### config.mk
export PLATFORM = asap7
export DESIGN_NAME = fitness_eval
export DESIGN_NICKNAME = d
export VERILOG_FILES = /design/src/rtl/fitness_eval.sv
export SDC_FILE = /design/constraint.sdc
export NUM_CORES = 1
export LEC_CHECK = 0
export BUFFER_PORTS_ARGS = -buffer_cell BUFx2_ASAP7_75t_R
export CAP_MARGIN = 15
export CORE_MARGIN = 1
export CORE_UTILIZATION = 45
export CORNER = TC
export DETAILED_ROUTE_END_ITERATION = 8
export PLACE_DENSITY_LB_ADDON = 0.3
export REMOVE_ABC_BUFFERS = 1
export SLEW_MARGIN = 10
export SYNTH_ARGS = -nofsm -noshare
export SYNTH_HDL_FRONTEND = slang
export SYNTH_SLANG_ARGS = --single-unit
### constraint.sdc
# times in ps, capacitances in fF
create_clock -name clk -period 540 [get_ports clk]
set_input_delay 135 -clock clk [delete_from_list [all_inputs] [get_ports clk]]
set_output_delay 135 -clock clk [all_outputs]
set_load 3 [all_outputs]
### src/rtl/fitness_eval.sv
// fitness_eval: sequential test harness for one evolved combinational circuit.
// It sweeps every input vector 0..2^IN_W-1 into the circuit and holds each one
// for SETTLE cycles. It then samples the circuit outputs and counts how many
// output bits agree with a target truth table. The final count goes to the GA
// controller as the fitness score.
//
// Optional build macro: FITNESS_ERR_MAP_EN adds the err_map output, which gives
// one bit per input vector, set when any output bit of that vector mismatched.
//
// Ports:
//   clk      in   single clock, rising edge
//   rst_n    in   synchronous active-low reset
//   start    in   request an evaluation (honoured only when idle)
//   target   in   expected truth table, entry v at [v*OUT_W +: OUT_W]
//   dut_in   out  registered drive to the evolved circuit's inputs
//   dut_out  in   evolved circuit's outputs (combinational)
//   busy     out  evaluation in progress, including the done cycle
//   done     out  one-cycle pulse when fitness/perfect are valid
//   fitness  out  matching-bit count of the last completed run
//   perfect  out  fitness equals the total number of truth-table bits
//   err_map  out  (FITNESS_ERR_MAP_EN only) per-vector mismatch flags
//
// state  | meaning
// -------+-----------------------------------------------------------
// IDLE   | waiting for start; outputs of the last run are held
// APPLY  | dut_in = vec, counting settle cycles
// SAMPLE | compare dut_out with the target entry for vec, accumulate
// DONE   | single-cycle done pulse; fitness/perfect already updated
`timescale 1ns/1ps

module fitness_eval #(
  parameter int IN_W   = 3,
  parameter int OUT_W  = 2,
  parameter int SETTLE = 1
) (
  input  logic                                      clk,
  input  logic                                      rst_n,
  input  logic                                      start,
  input  logic [OUT_W*(2**IN_W)-1:0]                target,
  output logic [IN_W-1:0]                           dut_in,
  input  logic [OUT_W-1:0]                          dut_out,
  output logic                                      busy,
  output logic                                      done,
  output logic [$clog2(OUT_W*(2**IN_W)+1)-1:0]      fitness,
  output logic                                      perfect
`ifdef FITNESS_ERR_MAP_EN
  ,
  output logic [(2**IN_W)-1:0]                      err_map
`endif
);

  localparam int NV    = 2**IN_W;
  localparam int TT_W  = OUT_W*NV;
  localparam int FIT_W = $clog2(TT_W+1);

  localparam logic [IN_W:0]      LAST_VEC  = (IN_W+1)'(NV-1);
  localparam logic [3:0]         SETTLE_TC = 4'(SETTLE-1);
  localparam logic [FIT_W-1:0]   FIT_MAX   = FIT_W'(TT_W);

  typedef enum logic [1:0] {
    S_IDLE   = 2'd0,
    S_APPLY  = 2'd1,
    S_SAMPLE = 2'd2,
    S_DONE   = 2'd3
  } state_t;

  state_t state, state_nxt;

  logic [TT_W-1:0]  tgt_q;
  // One bit wider than the vector index so the last-vector compare never wraps.
  logic [IN_W:0]    vec;
  logic [IN_W:0]    vec_nxt;
  logic [3:0]       settle_cnt;
  logic [FIT_W-1:0] acc;

  logic [OUT_W-1:0] cur_tgt;
  logic [OUT_W-1:0] mismatch;
  logic [OUT_W-1:0] match_bits;
  logic [FIT_W-1:0] match_cnt;
  logic [FIT_W-1:0] acc_sum;

  // State register
  always_ff @(posedge clk) begin
    if (!rst_n) state <= S_IDLE;
    else        state <= state_nxt;
  end

  // Next-state logic
  always_comb begin
    state_nxt = state;
    case (state)
      S_IDLE:   if (start) state_nxt = S_APPLY;
      S_APPLY:  if (settle_cnt == SETTLE_TC) state_nxt = S_SAMPLE;
      S_SAMPLE: state_nxt = (vec == LAST_VEC) ? S_DONE : S_APPLY;
      S_DONE:   state_nxt = S_IDLE;
      default:  state_nxt = S_IDLE;
    endcase
  end

  // Output logic
  always_comb begin
    busy = (state != S_IDLE);
    done = (state == S_DONE);
  end

  // Compare the current target entry against the circuit outputs.
  always_comb begin
    cur_tgt = '0;
    for (int v = 0; v < NV; v++) begin
      if (vec[IN_W-1:0] == IN_W'(v)) cur_tgt = tgt_q[v*OUT_W +: OUT_W];
    end
    mismatch   = dut_out ^ cur_tgt;
    match_bits = ~mismatch;
    match_cnt  = '0;
    for (int b = 0; b < OUT_W; b++) begin
      match_cnt = match_cnt + {{(FIT_W-1){1'b0}}, match_bits[b]};
    end
    acc_sum = acc + match_cnt;
    vec_nxt = vec + 1'b1;
  end

  // Datapath
  always_ff @(posedge clk) begin
    if (!rst_n) begin
      tgt_q      <= '0;
      vec        <= '0;
      settle_cnt <= '0;
      acc        <= '0;
      dut_in     <= '0;
      fitness    <= '0;
      perfect    <= 1'b0;
    end else begin
      case (state)
        S_IDLE: begin
          if (start) begin
            tgt_q      <= target;
            vec        <= '0;
            acc        <= '0;
            dut_in     <= '0;
            settle_cnt <= '0;
          end
        end
        S_APPLY: begin
          if (settle_cnt != SETTLE_TC) settle_cnt <= settle_cnt + 4'd1;
        end
        S_SAMPLE: begin
          acc <= acc_sum;
          if (vec == LAST_VEC) begin
            // Publish on the edge into DONE so the result is valid with done.
            fitness <= acc_sum;
            perfect <= (acc_sum == FIT_MAX);
          end else begin
            vec        <= vec_nxt;
            dut_in     <= vec_nxt[IN_W-1:0];
            settle_cnt <= '0;
          end
        end
        default: begin
        end
      endcase
    end
  end

`ifdef FITNESS_ERR_MAP_EN
  always_ff @(posedge clk) begin
    if (!rst_n) begin
      err_map <= '0;
    end else if (state == S_IDLE && start) begin
      err_map <= '0;
    end else if (state == S_SAMPLE) begin
      err_map[vec[IN_W-1:0]] <= |mismatch;
    end
  end
`else
  // Error map not built: per-vector mismatch flags are not retained.
`endif

endmodule

# Word level (Yosys, flattened, before mapping)
# Index checks and enable logic that the tools add are counted.
[totals] out_inout_bits=11 reg_bits=40 wordCells=66 input_bits=21
[classes] bitwise=2 add_sub_neg=4 n_reduce_logical=13 muxes=23 n_eq_ne=16
[op_table] cell="$mux W2" n=11
[op_table] cell="$mux W4" n=4
[op_table] cell="$eq A3 B3 Y1 const B" n=4
[op_table] cell="$pmux W4 S3" n=1
[op_table] cell="$pmux W5 S2" n=1
[op_table] cell="$add A4 B1 Y4 const B" n=2
[op_table] cell="$ne A2 B2 Y1 const B" n=4
[op_table] cell="$pmux W2 S4" n=1
[op_table] cell="$pmux W4 S2" n=1
[op_table] cell="$reduce_and A2 Y1" n=4
[op_table] cell="$eq A3 B2 Y1 const B" n=2
[op_table] cell="$mux W3" n=2
[op_table] cell="$pmux W3 S2" n=1
[op_table] cell="$add A5 B2 Y5" n=1
[op_table] cell="$eq A5 B5 Y1 const B" n=1
[op_table] cell="$mux W5" n=1
[op_table] cell="$eq A2 B2 Y1 const B" n=2
[op_table] cell="$eq A4 B3 Y1 const B" n=1
[op_table] cell="$logic_not A4 Y1" n=1
[op_table] cell="$reduce_and A4 Y1" n=1
[op_table] cell="$reduce_bool A2 Y1" n=2
[op_table] cell="$reduce_bool A4 Y1" n=1
[op_table] cell="$eq A3 B1 Y1 const B" n=1
[op_table] cell="$logic_not A3 Y1" n=1
[op_table] cell="other kinds (7)" n=7

# Depth between registers and ports, before layout
# Gate-level depths: netlist of the first run.
[depth] ltp_word=14 ltp_mapped=12 depth_no_buf=11

# Worst setup path after synthesis of the first run
# OpenSTA, ideal clock, no wires.
[synth_timing] kind="register to register" start="register dut_in[0] (netlist name)" end="register perfect" n_path_buf=1 path_stages_with_launch=12 t_required_ps=519.6 setup_ps=20.4 arrival_ps=427.0 slack_ps=92.6 path_cell_list="DFFHQNx1 BUFx2 OA211x2 OR3x1 OA211x2 XOR2x2 FAx1 INVx1 OR4x1 XOR2x2 AND2x2 AO32x1"
[synth_lines] item="to (signal assigned)" line="151" rtl="perfect <= (acc_sum == FIT_MAX);"
[synth_lines] item="to (decl)" line="45" rtl="output logic perfect"

==> results.yml, run 1 <==
run_status:
  status: "completed"
routing:
  drc_errors: 0
  postRouteAntennaNets: 0
  num_vias: 1922
  routed_wl_um: 451
  wire_per_inst_um: 1.51
  drt_pass1_iterations: 4
  drtIter0Drc: 27
  via_per_inst: 6.45
clock_network:
  cts.sinks: 37
  clockRootBuffer: "BUFx2"
  post_cts_resize_count: 0
  cts_setup_buffers: 0
  numCtsBuffers: 5
  max-clock-path-buffers: 2
  clock_latency_ps: 53
  ctsHoldBuffers: 0
  cts_tree: "built"
  clk_pin_slew_ps: 35
  htreeDepth: 2
logic_synthesis:
  yosys.area_share.simple: 0.247
  synth_compound_area_frac: 0.243
  syn_area_per_cell_um2: 0.127
  synth_adder_area_share: 0.00731
  synth_common_cells: "DFFHQNx1, NAND2x1, OA211x2"
  synth-xor-area-share: 0.0287
  ys_async_sr_fraction: 0
  synth_area_leaders: "DFFHQNx1, OA211x2, NAND2x1"
  ys_warn_count: 1
  ys_seq_area_frac: 0.387
  syn_area_um2: 27.9
  ys_types: 27
  synth_top_area_frac: 0.387
  synth_most_common_cell: "DFFHQNx1"
  synth_seq_cells: 37
  syn-instance-count: 219
  synth_comb_area_leader: "simple AND/OR/NAND/NOR gates"
  synth-main-ff-cell: "DFFHQNx1"
  synth_top_area_cell: "DFFHQNx1"
placement:
  pre_cts_ws_ps: 56.6
  place_area_um2: 30.4
  gp_congestion: 0.517
  post-dp-hpwl_um: 329
  io_buffer_count: 31
power:
  vdd_ir_drop_max_v: 0.00106
  p_per_area_mw_per_mm2: 5190
  leakagePower_nw: 27.1
floorplan:
  row_count: 28
  io_pins: 32
  die_y_um: 9.87
  dieArea_um2: 97.5
  core_um2: 59.2
  die_x_um: 9.87
  start_util: 0.471
flow_run:
  drv_cap: 0
timing:
  finClkSkew_ps: 5.90
  whs_ps: 64.4
  clock.fmax_mhz: 2070
  finalCriticalPeriod_ps: 484
  hold_viol: 0
  worstMarginPinSlew_ps: 146
  finalSetupViolCount: 0
  fin_crit_sh: 0.897
  fin_tns_setup_ps: 0
  relSlewSlack: 0.544
  slew_violations: 0
  setup_slack_ps: 55.9
  rsz0062_at_grt: "false"
layout:
  area_delta_synth_final_pct: 11.1
  final_area_um2: 31.0
  antennaDiodeCount: 0
  final_nets: 263
  n_fill_cell: 331
  layout-drive-gt1-share: 0.409
  final_util: 0.524
  multi_input_area_um2: 14.7
  seqCellArea_um2: 10.8
setup_path:
  cp.required_ps: 581
  critPathKind: "flip-flop to flip-flop"
  crit_fanout: 14
  end_kind: "flip-flop"
  start_kind: "flip-flop"
  crit_arrival_ps: 525
grt:
  grtUsageTotal: 0.0584
  grt_pass1_vias: 1793
  grt_pass1_wl_um: 745
  grt_max_degree: 37
  grt-ovfl-total: 0
worst_hold_path:
  min_path_type: "flip-flop to flip-flop"
## cells in the final DEF (no fill, tap or decap), drive strengths merged, types with 5 or more instances in the layout
cell type,count
OA21,15
DFFHQN,37
NAND2,25
OAI21,6
AND2,11
OR3,12
AOI21,5
NOR2,9
AO21,6
INV,24
AND3,7
BUF,38
OA211,25
## worst paths after layout
kind,slack [ps],to,cells after the start,from
max,56,perfect$_SDFFE_PN0P_,11,dut_in[0]$_SDFFE_PN0P_
min,64,vec[3]$_SDFFE_PN0P_,2,vec[3]$_SDFFE_PN0P_
min reg2reg,64,vec[3]$_SDFFE_PN0P_,2,vec[3]$_SDFFE_PN0P_
max reg2reg,56,perfect$_SDFFE_PN0P_,11,dut_in[0]$_SDFFE_PN0P_
## sequential cells by signal (all words and copies together) (netlist names)
name and flops:
state 2, dut_in 2, settle_cnt 4, fitness 5
tgt_q 16, acc 5, perfect 1, vec 2
## area by class of cell
cell class              count  share of cell area
well taps                  56              0.0527
inverters                  23              0.0325
repair buffers             31              0.0729
clock buffers               7              0.0179
clock inverters             1             0.00235
flip-flops and latches     37               0.348
multi-input cells         143               0.474
## through the flow
| step | std cells | power, W |
|---|---|---|
| 3_5_place_dp | 290 | 0.000122 |
| 5_1_grt | 298 | 0.000165 |
| 2_1_floorplan | 203 | 0.000116 |
| 3_3_place_gp | 290 | 0.000122 |
| 4_1_cts | 298 | 0.000162 |
| 6_report | 298 | 0.000161 |
## logic make-up after synthesis
kind of cell    count (synthesis)
simple gates                   76
compound gates                 61
buf+inv                        39
flops                          37
xor+xnor                        5
fa+ha+maj                       1
## critical path: stages (launching register included)
cell and delay (ps):
DFFHQNx1 101, INVx1 47, OR4x1 48, OAI21x1 9, AO221x1 26, XOR2x2 31
FAx1 42, INVx1 36, OR4x1 50, XOR2x2 37, AND2x2 20, AO32x1 24
## layer usage
layer  up-vias  GRT usage  routed length, µm
M7           -          0                  0
M6           0          0                  0
M5           0     0.0258                 21
M4          22     0.0294                 38
M3          75     0.0985                196
M2        1037      0.135                193
M1         788          -                  -
## power breakdown
part,switching [W],internal [W],total [W],leakage (nW)
combinational,0.0000140,0.0000153,0.0000293,18.3
sequential,0.00000400,0.0000854,0.0000894,8.23
clock,0.0000268,0.0000154,0.0000422,0.622
(Power assumes the default switching activity.)
==> run 2: changes to the inputs <==
--- a/config.mk
+++ b/config.mk
@@ -5,6 +5,7 @@
 export SDC_FILE = /design/constraint.sdc
 export NUM_CORES = 1
 export LEC_CHECK = 0
+export ABC_CLOCK_PERIOD_IN_PS = 470
 export BUFFER_PORTS_ARGS = -buffer_cell BUFx2_ASAP7_75t_R
 export CAP_MARGIN = 15
 export CORE_MARGIN = 1
==> constraint.sdc (replaced) <==
# times in ps, capacitances in fF
create_clock -name clk -period 470 [get_ports clk]
set_input_delay 117.5 -clock clk [delete_from_list [all_inputs] [get_ports clk]]
set_output_delay 117.5 -clock clk [all_outputs]
set_load 3 [all_outputs]
==> results.yml, run 2 (synthesized netlist as in run 1, its figures left out) <==
run_status:
  status: "completed"
layout:
  layout-drive-gt1-share: 0.419
  final_cell_mix: "DFFHQNx1, BUFx2, NAND2x1, OA211x2, INVx1"
  layout_commonest_cell: "DFFHQNx1"
  final_nets: 267
  area_delta_synth_final_pct: 13.0
  antennaDiodeCount: 0
  largest_reg_flops: 16
  final_util: 0.533
  regMostFlops: "tgt_q"
  n_fill_cell: 328
  reg.largest.list: "tgt_q: 16 flops, acc: 5 flops, fitness: 5 flops"
placement:
  gp_congestion: 0.517
  post-dp-hpwl_um: 320
  io_buffer_count: 31
timing:
  hold_viol: 0
  finalCriticalPeriod_ps: 448
  worstMarginPinSlew_ps: 144
  fin_tns_setup_ps: 0
  whs_ps: 62.5
  clock.fmax_mhz: 2230
  relSlewSlack: 0.551
  rsz0062_at_grt: "false"
  slew_violations: 0
  finalSetupViolCount: 0
  fin_crit_sh: 0.953
  finClkSkew_ps: 4.99
clock_network:
  post_cts_resize_count: 0
  cts_tree: "built"
  numCtsBuffers: 5
  cts.sinks: 37
  htreeDepth: 2
  max-clock-path-buffers: 2
  cts_setup_buffers: 0
  clockRootBuffer: "BUFx2"
  ctsHoldBuffers: 0
  clk_pin_slew_ps: 35
  clock_latency_ps: 53
routing:
  postRouteAntennaNets: 0
  routed_wl_um: 455
  drc_errors: 0
  drtIter0Drc: 38
  via_per_inst: 6.40
  wire_per_inst_um: 1.51
  drt_pass1_iterations: 2
  num_vias: 1932
floorplan:
  start_util: 0.471
  row_count: 28
  core_um2: 59.2
  die_y_um: 9.87
  dieArea_um2: 97.5
  die_x_um: 9.87
  io_pins: 32
setup_path:
  crit_arrival_ps: 488
  critPathKind: "flip-flop to flip-flop"
  crit_fanout: 11
  end_kind: "flip-flop"
  start_kind: "flip-flop"
  cp.required_ps: 511
grt:
  grt-ovfl-total: 0
  grt_pass1_wl_um: 773
  grtUsageTotal: 0.0598
  grt_max_degree: 37
  grt_pass1_vias: 1838
power:
  leakagePower_nw: 28.1
  p_per_area_mw_per_mm2: 6210
  vdd_ir_drop_max_v: 0.00145
flow_run:
  drv_cap: 0
worst_hold_path:
  min_path_type: "flip-flop to flip-flop"
run 2: cell type report:
class,instances,area [µm²],area share
Sequential cell,37,10.8,0.342
Clock buffer,8,0.802,0.0254
Inverter,23,1.01,0.0319
Multi-Input combinational cell,143,14.7,0.466
Timing Repair Buffer,35,2.61,0.0828
Tap cell,56,1.63,0.0518
run 2: stage by stage:
stage | total power (W) | instances | cell area (µm²) | setup WS (ps)
3_3_place_gp | 0.000141 | 294 | 30.7 | 30.2
6_report | 0.000196 | 302 | 31.5 | 22.2
5_1_grt | 0.000201 | 302 | 31.5 | 8.59
4_1_cts | 0.000196 | 302 | 31.5 | 23.0
2_1_floorplan | 0.000133 | 203 | 26.5 | -10.4
3_5_place_dp | 0.000141 | 294 | 30.7 | 25.1
run 2: worst max-delay path: stages, from the launching register on:
cell      delay [ps]
DFFHQNx1          67
BUFx3             35
NAND2x1           11
OA211x2           35
OR3x1             29
OA211x2           38
XOR2x2            29
FAx1              27
INVx1             30
OR4x1             50
XOR2x2            37
AND2x2            20
AO32x1            24
run 2: report_power, final:
part | total (W) | internal [W] | switching [W]
combinational | 0.0000351 | 0.0000183 | 0.0000168
sequential | 0.000102 | 0.0000981 | 0.00000413
clock | 0.0000586 | 0.0000274 | 0.0000312
total | 0.000196 | 0.000144 | 0.0000521
run 2: final timing paths:
path / start / endpoint / cells past startpoint / slack (ps)
hold / removal: vec[3]$_SDFFE_PN0P_ / vec[3]$_SDFFE_PN0P_ / 2 / 62
setup / recovery: dut_in[0]$_SDFFE_PN0P_ / perfect$_SDFFE_PN0P_ / 12 / 22
hold reg to reg: vec[3]$_SDFFE_PN0P_ / vec[3]$_SDFFE_PN0P_ / 2 / 62
setup reg to reg: dut_in[0]$_SDFFE_PN0P_ / perfect$_SDFFE_PN0P_ / 12 / 22
run 2: metal layers:
metal	vias up	wire length (µm)	global-route usage
M6	0	0	0
M3	77	207	0.111
M5	0	19	0.0224
M1	796	-	-
M4	21	34	0.0265
M7	-	0	0
M2	1038	194	0.133
